--- src/rtl/stream_downsize.sv ---
// Wide-to-narrow stream converter: one beat of T_DATA_RATIO words in, the kept
// words out one per cycle with full backpressure and zero-bubble beat handoff.
module stream_downsize #(
  parameter int T_DATA_WIDTH  = 32,
  parameter int T_DATA_RATIO  = 3,
  parameter int T_WIDTH_RATIO = $clog2(T_DATA_RATIO)
) (
  input  logic                      clk,
  input  logic                      rst_n,
  input  logic [T_DATA_WIDTH-1:0]   s_data_i [T_DATA_RATIO],
  input  logic [T_WIDTH_RATIO:0]    s_keep_i,
  input  logic                      s_last_i,
  input  logic                      s_valid_i,
  output logic                      s_ready_o,
  output logic [T_DATA_WIDTH-1:0]   m_data_o,
  output logic                      m_last_o,
  output logic                      m_valid_o,
  input  logic                      m_ready_i,
  output logic                      err_o
);

  localparam int KW = T_WIDTH_RATIO + 1;
  localparam int IW = T_WIDTH_RATIO;

  localparam logic [0:0] IDLE = 1'b0;
  localparam logic [0:0] SEND = 1'b1;

  function automatic logic [KW-1:0] clamp_keep(input logic [KW-1:0] k);
    return (k > KW'(T_DATA_RATIO)) ? KW'(T_DATA_RATIO) : k;
  endfunction

  logic [0:0]              state;
  logic [T_DATA_WIDTH-1:0] buf_p0 [T_DATA_RATIO];
  logic [KW-1:0]           cnt_p0;
  logic [IW-1:0]           idx_p0;
  logic                    last_p0;
  logic [T_DATA_WIDTH-1:0] data_p0;
  logic                    err_p0;

  logic          vld_p0;
  logic          at_last;
  logic          accept;
  logic          keep_zero;
  logic          keep_over;
  logic [KW-1:0] keep_eff;
  logic [IW-1:0] idx_nxt;

  assign vld_p0    = (state == SEND);
  assign at_last   = ({1'b0, idx_p0} == (cnt_p0 - KW'(1)));
  assign idx_nxt   = idx_p0 + IW'(1);
  assign s_ready_o = (state == IDLE) || (vld_p0 && m_ready_i && at_last);
  assign accept    = s_valid_i && s_ready_o;
  assign keep_zero = (s_keep_i == '0);
  assign keep_over = (s_keep_i > KW'(T_DATA_RATIO));
  assign keep_eff  = clamp_keep(s_keep_i);

  // Capture stage: words are held without reset; the control state decides validity.
  always_ff @(posedge clk) begin
    if (accept && !keep_zero) begin
      buf_p0 <= s_data_i;
    end
  end

  always_ff @(posedge clk or negedge rst_n) begin
    if (!rst_n) begin
      state   <= IDLE;
      cnt_p0  <= '0;
      idx_p0  <= '0;
      last_p0 <= 1'b0;
      data_p0 <= '0;
      err_p0  <= 1'b0;
    end else if (accept) begin
      // A zero-keep beat is dropped, even when it arrives on a final-word handoff.
      if (keep_zero) begin
        state  <= IDLE;
        err_p0 <= 1'b1;
      end else begin
        state   <= SEND;
        cnt_p0  <= keep_eff;
        idx_p0  <= '0;
        last_p0 <= s_last_i;
        data_p0 <= s_data_i[0];
        if (keep_over) begin
          err_p0 <= 1'b1;
        end
      end
    end else if (vld_p0 && m_ready_i) begin
      if (at_last) begin
        state <= IDLE;
      end else begin
        idx_p0  <= idx_nxt;
        data_p0 <= buf_p0[idx_nxt];
      end
    end
  end

  // Output stage: everything driven from registers, no path from s_* to m_*.
  assign m_valid_o = vld_p0;
  assign m_data_o  = data_p0;
  assign m_last_o  = vld_p0 && last_p0 && at_last;
  assign err_o     = err_p0;

endmodule

--- config.mk ---
export PLATFORM = asap7
export DESIGN_NAME = stream_downsize
export DESIGN_NICKNAME = d
export VERILOG_FILES = /design/src/rtl/stream_downsize.sv
export SDC_FILE = /design/constraint.sdc
export NUM_CORES = 1
export LEC_CHECK = 0
export ABC_AREA = 1
export ABC_CLOCK_PERIOD_IN_PS = 205
export BUFFER_PORTS_ARGS = -buffer_cell BUFx4_ASAP7_75t_R
export CELL_PAD_IN_SITES_DETAIL_PLACEMENT = 1
export CELL_PAD_IN_SITES_GLOBAL_PLACEMENT = 1
export CORE_UTILIZATION = 30
export CORNER = BC
export DETAILED_ROUTE_END_ITERATION = 12
export PLACE_DENSITY_LB_ADDON = 0.1
export REMOVE_ABC_BUFFERS = 1
export SLEW_MARGIN = 0
export SYNTH_ARGS = -nofsm -noshare
export SYNTH_HDL_FRONTEND = slang
export SYNTH_SLANG_ARGS = --single-unit
export TNS_END_PERCENT = 50
--- constraint.sdc ---
# times in ps, capacitances in fF
create_clock -name clk -period 205 [get_ports clk]
set_input_delay 20.5 -clock clk [delete_from_list [all_inputs] [get_ports clk]]
set_output_delay 20.5 -clock clk [all_outputs]
set_load 5 [all_outputs]
==> flow_summary.toml, run 1 <==
[worst_hold_path]
min_path_type = "input pin to flip-flop"
hold_path.startpoint = "s_data_i[55]"
holdPathStages = 5

[power_and_ir_drop]
p_leak_nw = 109
ir_drop_uv = 14500
power_density_mw_per_mm2 = 47400
power_mw = 7.96

[setup_path]
worstSetupEndpointType = "flip-flop"
startpoint = "cnt_p0[1]"
ff2ff_setup_slack_ps = -42
max_stage_delay_ps = 54
cp_top_family = "buffers and inverters"
r2r-start = "cnt_p0[1]"
r2r_cells = 13
cp_common_cell = "BUFx3"
crit_cells = 13
cp_slowest_cell = "DFFASRHQNx1"
path_class = "flip-flop to flip-flop"
crit_chain = "INVx2 > BUFx3 > BUFx3 > AOI21x1 > NOR2x1 > BUFx3 > AOI21x1 > BUFx3 > BUFx12f > OAI21x1 > NAND2x1 > NAND2x1 > NAND2x1"
critPathMaxFanout = 11
cp_data_arrival_time_ps = 295
startpoint_type = "flip-flop"
cp.required_ps = 254
cp_num_buf_inv = 6

[grt]
grt_pass1_wl_mm = 4.28
grt_overflow = 0
grt_util_all_layers_pct = 8.05
grt_pass1_vias = 8528
grt_max_degree = 40

[timing]
rsz0062_at_grt = "yes"
fin_crit_sh_pct = 120
fin_skew_ps = 4.74
whs_ps = 2.96
setup_tns_ps = -4571
fin_ws_ps = -41.8
fin_crit_ps = 247
hold_violations = 0
tightest_slew_ps = 160
relSlewSlack_pct = 49.9
slew_violations = 0
max_freq_mhz = 4050
setup_viol = 137

[drt]
vias_per_cell = 5.91
wl_per_cell_um = 1.96
first_iter_violations = 81
drc_errors = 0
drt_wl_total_mm = 2.87
vias = 8655
ant_nets = 0
firstDrtPassIters = 3

[clock_tree]
cts_inserted_buffers = 17
clk_latency_ps = 64
cts.sinks = 135
clock_path_buffers = 2
cts_root_buffer = "BUFx4"
cts_tree = "done"
clk_pin_slew_ps = 12
htree_levels = 4

[job]
max-cap-violations = 0

[yosys]
synth_seq_cells = 135
seq_area_frac_synth_pct = 41.0
synthCells = 773
ys_warn_count = 1
synth_area_um2 = 104
ys_types = 24
avgSynthCellArea_um2 = 0.135

[die]
start_util_pct = 30.6
die_area_um2 = 426
die_x_um = 20.7
die_y_um = 20.7
rows = 68
io_pins = 140
core_area_um2 = 341

[cells_and_area]
final_util_pct = 49.2
insertedDiodeCount = 0
layoutNonFillerInstCount = 1465
final_common_cell = "BUFx2"
layout-drive-gt1-share_pct = 52.7
syn2layout_area_growth_pct = 60.9
layout_common_cells = "BUFx2 (300), NAND2x1 (151), OAI21x1 (149)"
postLayoutCellArea_um2 = 168
nets = 1420

[status]
outcome = "finished, violations left"
violations = "negative setup slack"

[placement]
dp_cells = 1101
place_area_um2 = 127
gp_congestion = 0.526
io_buffers = 139
post-dp-hpwl_mm = 1.77
place_ws_ps = -21.8
routing by layer:
metal / global-route usage, % / routed length [um] / share of wire [%]
M2: 17.6 / 1180 / 41
M3: 16.7 / 1450 / 50
M4: 2.10 / 122 / 4.3
M5: 2.70 / 119 / 4.1
M6: 0 / 0 / 0
M7: 0 / 0 / 0
worst reg2reg max path, stage by stage, from the launching register on:
cell	delay, ps
DFFASRHQNx1	54
INVx2	11
BUFx3	15
BUFx3	13
AOI21x1	9
NOR2x1	10
BUFx3	15
AOI21x1	17
BUFx3	24
BUFx12f	18
OAI21x1	13
NAND2x1	13
NAND2x1	9
NAND2x1	10
synthesized netlist by cell type, drive strengths merged:
| cell type | instances | area [um2] |
|---|---|---|
| NAND3 | 32 | 5.13 |
| TIEHI | 1 | 0.0437 |
| NAND2 | 246 | 21.6 |
| OR2 | 18 | 1.57 |
| BUF | 52 | 4.65 |
| OAI22 | 8 | 1.17 |
| AOI22 | 14 | 2.04 |
| DFFHQN | 96 | 28.0 |
| AOI21 | 5 | 0.583 |
| AO21 | 5 | 0.437 |
| NOR2 | 18 | 1.75 |
| AND3 | 3 | 0.262 |
| DFFASRHQN | 39 | 14.8 |
| OA22 | 10 | 1.46 |
| INV | 76 | 3.38 |
| OAI21 | 149 | 17.4 |
| AND2 | 1 | 0.146 |
cell families after synthesis:
group | Yosys count | share of synthesized area (%)
AO/OA/AOI/OAI | 191 | 22.1
other | 1 | 0.0419
AND/OR/NAND/NOR | 318 | 29.2
flip-flops | 135 | 41.0
buffers and inverters | 128 | 7.70
final timing paths:
kind                           endpoint
setup / recovery           m_data_o[26]
hold / removal               buf_p0[55]
setup reg to reg           m_data_o[26]
hold reg to reg              buf_p0[27]
max in group asynchronous   m_data_o[9]
min in group asynchronous   m_data_o[2]
layout make-up:
class	instances	area [um2]
clock buffer	28	5.15
clock inverter	4	0.292
fill	2323	173
inverter	76	3.40
multi-input combinational	509	59.0
sequential	135	42.8
tap	136	3.97
tie	39	1.71
timing repair buffer	538	51.7
power by group:
part,switching (mW),internal [mW]
combinational,2.53,2.11
clock,0.416,0.692
sequential,0.352,1.86
what timing repair did:
action / CTS / global route
hold buffers: 232 / 66
endpoints found under the setup margin: 127 / 136
gates cloned: 11 / 4
resized for setup: 117 / 72
hold endpoints to repair: 172 / 66
pin swaps: 45 / 31
setup buffers: 13 / 7
state kept, by name, indices dropped and copies added, names as in the netlist:
name / count
buf_p0: 96
cnt_p0: 2
err_o: 1
idx_p0: 2
last_p0: 1
m_data_o: 32
m_valid_o: 1
No activity file was read; power rests on OpenSTA's default activity.
==> run 2: changes to the inputs <==
Settings changed: CORE_UTILIZATION 30 to 41, PLACE_DENSITY_LB_ADDON 0.1 to 0.15.
==> run 2 against run 1 <==
Against the previous run:
- the run still ends with negative setup slack unresolved
- largest power group unchanged
- critical path type is now flip-flop to output port
- critical path depth down 5
- sequential cell count stayed put
- clock power is essentially flat
==> flow_summary.toml, run 2 (synthesis gave the netlist of run 1 again) <==
[status]
outcome = "finished, violations left"
violations = "negative setup slack"

[cells_and_area]
syn2layout_area_growth_pct = 56.1
final_util_pct = 65.5
insertedDiodeCount = 0
largest_reg_flops = 96
nets = 1373
layout-drive-gt1-share_pct = 48.8
top_register = "buf_p0"
layout_common_cells = "BUFx2 (243), NAND2x1 (182), OAI21x1 (149)"
final_common_cell = "BUFx2"
layoutNonFillerInstCount = 1398

[timing]
fin_ws_ps = -39.9
relSlewSlack_pct = 48.6
fin_crit_ps = 245
fin_skew_ps = 3.99
hold_violations = 0
setup_viol = 136
tightest_slew_ps = 164
fin_crit_sh_pct = 119
rsz0062_at_grt = "yes"
max_freq_mhz = 4080
slew_violations = 0
whs_ps = 0.297

[grt]
grt_max_degree = 40
grt_pass1_vias = 9084
grt_pass1_wl_mm = 4.71
grt_util_all_layers_pct = 11.6
grt_overflow = 0

[setup_path]
path_class = "flip-flop to output port"
r2r_cells = 13
r2r-start = "idx_p0[1]"
ff2ff_setup_slack_ps = -40
worstSetupEndpointType = "output port"
cp_data_arrival_time_ps = 224
cp.required_ps = 185
critPathMaxFanout = 4
r2r-end = "m_data_o[5]"
startpoint_type = "flip-flop"

[power_and_ir_drop]
power_density_mw_per_mm2 = 49100
seq_power_share_pct = 27.8
p_sw_mw = 3.33
p_clk_share_pct = 13.5
internal_power_mw = 4.66
swShare_pct = 41.7
p_comb_share_pct = 58.7
p_leak_nw = 106
ir_drop_uv = 15700

[clock_tree]
cts_inserted_buffers = 17
clk_latency_ps = 62
cts_tree = "done"
clk_pin_slew_ps = 13
clock_path_buffers = 2
cts.sinks = 135
htree_levels = 4
cts_root_buffer = "BUFx4"

[die]
rows = 58
io_pins = 140
die_x_um = 18.0
die_y_um = 18.0
start_util_pct = 42.0
die_area_um2 = 322
core_area_um2 = 249

[placement]
post-dp-hpwl_mm = 1.78
gp_congestion = 0.552
io_buffers = 139
dp_cells = 1081

[drt]
drc_errors = 0
vias = 8726
ant_nets = 0
firstDrtPassIters = 3
first_iter_violations = 73
drt_wl_total_mm = 3.05
vias_per_cell = 6.24
wl_per_cell_um = 2.18

[worst_hold_path]
min_path_type = "input pin to async pin"

[job]
max-cap-violations = 0
run 2: changes by cell type in the layout (fill, tap and decap cells not counted), sizes merged:
cell	previous run	this run
INV	80	85
BUF	566	514
run 2: worst max-delay path, stage by stage (launching register included):
cell and delay (ps):
DFFASRHQNx1 53, INVx2 11, NAND2x1 16, OAI21x1 10, NAND2x1 13, OAI21x1 10
BUFx3 18, BUFx12f 13, BUFx6f 14
run 2: power by group through the flow:
stage	Sequential [mW]	Clock, mW	Combinational [mW]
floorplan	2.22	0	2.86
global placement	2.24	0	3.65
detailed placement	2.26	0	3.70
CTS	2.21	1.08	4.40
global route	2.25	1.12	4.87
finish	2.22	1.08	4.69
run 2: area by class of cell:
type / instances / area [um2]
fill: 1823 / 85.7
timing repair buffer: 491 / 48.9
clock inverter: 9 / 0.744
inverter: 76 / 3.40
tap: 116 / 3.38
clock buffer: 23 / 4.58
sequential: 135 / 42.8
tie: 39 / 1.71
multi-input combinational: 509 / 57.4
run 2: through the flow:
stage / area [um2] / setup WS [ps] / setup TNS, ps / power, mW
2_1_floorplan: 101 / -481 / -56833 / 5.09
3_3_place_gp: 127 / -19.3 / -1743 / 5.89
3_5_place_dp: 127 / -22.8 / -2198 / 5.96
4_1_cts: 158 / -35.0 / -2666 / 7.70
5_1_grt: 163 / -49.3 / -5335 / 8.24
6_report: 163 / -39.9 / -4124 / 7.99
run 2: repair_timing:
item	in CTS	in global routing
gates cloned	12	2
endpoints found under the setup margin	135	136
pin swaps	17	37
setup buffers	25	5
hold buffers	231	11
gates resized for setup	103	49
hold endpoints to repair	172	11
run 2: layer usage:
layer | up-vias | GRT usage [%] | routed length [um]
M1 | 3411 | - | -
M2 | 4843 | 23.7 | 1070
M3 | 373 | 26.6 | 1690
M4 | 99 | 2.75 | 193
M5 | 0 | 2.82 | 92
M6 | 0 | 0 | 0
M7 | - | 0 | 0
run 2: worst max-delay path by stage:
stage / start / to / depth (start not counted)
global placement: idx_p0[0] / buf_p0[22] / 10
global route: idx_p0[0] / buf_p0[36] / 13
CTS: idx_p0[1] / m_last_o / 8
detailed placement: idx_p0[0] / buf_p0[22] / 10
floorplan: idx_p0[0] / buf_p0[0] / 9
finish: idx_p0[0] / s_ready_o / 8
==> run 3: changes to the inputs <==
--- a/config.mk
+++ b/config.mk
@@ -9,4 +9,5 @@
 export ABC_CLOCK_PERIOD_IN_PS = 205
 export BUFFER_PORTS_ARGS = -buffer_cell BUFx4_ASAP7_75t_R
+export CAP_MARGIN = 0
 export CELL_PAD_IN_SITES_DETAIL_PLACEMENT = 1
 export CELL_PAD_IN_SITES_GLOBAL_PLACEMENT = 1
==> constraint.sdc (replaced) <==
# times in ps, capacitances in fF
create_clock -name clk -period 205 [get_ports clk]
set_input_delay 20.5 -clock clk [delete_from_list [all_inputs] [get_ports clk]]
set_output_delay 20.5 -clock clk [all_outputs]
set_load 0.5 [all_outputs]
==> run 3 against run 2 <==
Against the previous run:
- the run still ends with negative setup slack unresolved
- die area unchanged
- critical path depth increased by 4
- sequential share of layout area decreased by 0.49 points
- critical endpoint is now m_data_o[14]
- sequential cell count unchanged
- routed wire length increased by 2.4%
- global-route usage about the same
==> flow_summary.toml, run 3 (synthesis gave the netlist of run 1 again) <==
[setup_path]
worstSetupEndpointType = "flip-flop"
cp_num_buf_inv = 4
ff2ff_setup_slack_ps = -38
critPathMaxFanout = 7
cp.required_ps = 252
cp_top_family = "buffers and inverters"
cp_data_arrival_time_ps = 290
path_class = "flip-flop to flip-flop"
crit_chain = "INVx3 > BUFx6f > NOR2x2 > AOI21x1 > NOR2x1 > AOI21x1 > NOR2x2 > AOI21x1 > BUFx6f > BUFx12f > NAND2x2 > NAND2x1"
startpoint_type = "flip-flop"
cp_common_cell = "AOI21x1"
cp_slowest_cell = "DFFASRHQNx1"
max_stage_delay_ps = 58

[die]
start_util_pct = 42.0
rows = 58
die_area_um2 = 322
die_y_um = 18.0
io_pins = 140
die_x_um = 18.0
core_area_um2 = 249

[clock_tree]
clk_pin_slew_ps = 12
htree_levels = 4
cts.sinks = 135
cts_root_buffer = "BUFx4"
cts_inserted_buffers = 17
clock_path_buffers = 2
cts_tree = "done"
clk_latency_ps = 62

[grt]
grt_pass1_wl_mm = 4.70
grt_overflow = 0
grt_util_all_layers_pct = 11.6
grt_pass1_vias = 8995
grt_max_degree = 40

[power_and_ir_drop]
p_leak_nw = 110
swShare_pct = 40.7
internal_power_mw = 4.74
p_sw_mw = 3.25
p_comb_share_pct = 58.7
seq_power_share_pct = 27.8
p_clk_share_pct = 13.5
power_density_mw_per_mm2 = 48100
ir_drop_uv = 14700

[timing]
hold_violations = 0
rsz0062_at_grt = "yes"
max_freq_mhz = 4110
setup_tns_ps = -4055
fin_skew_ps = 3.79
fin_crit_sh_pct = 119
setup_viol = 136
fin_crit_ps = 243
slew_violations = 0
relSlewSlack_pct = 47.7
fin_ws_ps = -38.4
tightest_slew_ps = 167

[drt]
wl_per_cell_um = 2.22
ant_nets = 0
drc_errors = 0
vias = 8859
drt_wl_total_mm = 3.13
vias_per_cell = 6.29
first_iter_violations = 93
firstDrtPassIters = 4

[cells_and_area]
layout_common_cells = "BUFx2 (248), NAND2x1 (154), OAI21x1 (149)"
largest_reg_flops = 96
top_register = "buf_p0"
multi_input_area_um2 = 58.9
num-fill-cells = 1831
final_common_cell = "BUFx2"
syn2layout_area_growth_pct = 59.1
insertedDiodeCount = 0
seqCellArea_um2 = 42.8
nets = 1383
final_util_pct = 66.8
layout-drive-gt1-share_pct = 51.2

[status]
outcome = "finished, violations left"
violations = "negative setup slack"

[placement]
gp_congestion = 0.552
io_buffers = 139
post-dp-hpwl_mm = 1.78

[job]
max-cap-violations = 0

[worst_hold_path]
min_path_type = "input pin to async pin"
## run 3: cell types whose count changed in the layout (fill, tap and decap cells not counted)
cell,previous run,this run
NAND2x1,182,154
BUFx10,17,16
NAND3x2,1,0
BUFx2,243,248
BUFx3,45,44
NAND2x2,64,92
BUFx6f,33,32
BUFx4f,2,6
NAND3x1,31,32
BUFx12f,31,36
BUFx4,139,138
## run 3: final cells by class
| cell class | count | share of cell area [%] |
|---|---|---|
| Timing Repair Buffer | 501 | 30.4 |
| Multi-Input combinational cell | 509 | 35.5 |
| Tie cell | 39 | 1.03 |
| Clock inverter | 9 | 0.448 |
| Clock buffer | 23 | 2.76 |
| Tap cell | 116 | 2.04 |
| Inverter | 76 | 2.05 |
| Sequential cell | 135 | 25.8 |
## run 3: power groups by stage
| stage | logic [mW] | clock network [mW] | registers [mW] |
|---|---|---|---|
| 2_1_floorplan | 2.68 | 0 | 2.22 |
| 3_3_place_gp | 3.46 | 0 | 2.24 |
| 3_5_place_dp | 3.51 | 0 | 2.26 |
| 4_1_cts | 4.36 | 1.08 | 2.22 |
| 5_1_grt | 4.88 | 1.12 | 2.25 |
| 6_report | 4.69 | 1.08 | 2.22 |
## run 3: worst min-delay path, cell delays in order
cell	delay (ps)
BUFx2	10
BUFx4	16
BUFx2	46
## run 3: routing by layer
metal	global-route usage [%]	up-vias	wire length, um
M1	-	3432	-
M2	23.9	4914	1060
M3	26.3	403	1740
M4	2.77	110	213
M5	3.06	0	115
M6	0	0	0
M7	0	-	0
## run 3: path summary, 6_finish.rpt
kind,startpoint,to,cells after the start
hold reg to reg,buf_p0[5],buf_p0[5],1
setup / recovery,idx_p0[1],m_data_o[14],12
hold / removal,rst_n,m_data_o[1],3
min in group clk,s_data_i[51],buf_p0[51],5
max in group asynchronous,rst_n,m_data_o[24],3
setup reg to reg,idx_p0[1],m_data_o[14],12
## run 3: metrics by stage
step | instances | power, mW | cell area [um2] | hold slack (ps) | setup slack [ps]
finish | 1408 | 7.99 | 166 | 0.868 | -38.4
global route | 1408 | 8.24 | 166 | -0.0555 | -44.9
CTS | 1380 | 7.66 | 159 | -0.548 | -34.6
detailed placement | 1081 | 5.77 | 127 | 34.4 | -22.8
global placement | 1081 | 5.71 | 127 | 34.4 | -19.3
floorplan | 759 | 4.90 | 101 | 3.60 | -469
## run 3: what timing repair did
| item | CTS | global route |
|---|---|---|
| setup buffers | 21 | 8 |
| hold endpoints to repair | 172 | 16 |
| pin swaps | 64 | 49 |
| gates cloned | 16 | 6 |
| hold buffers | 231 | 16 |
| gates resized for setup | 123 | 81 |
| endpoints found under the setup margin | 135 | 136 |
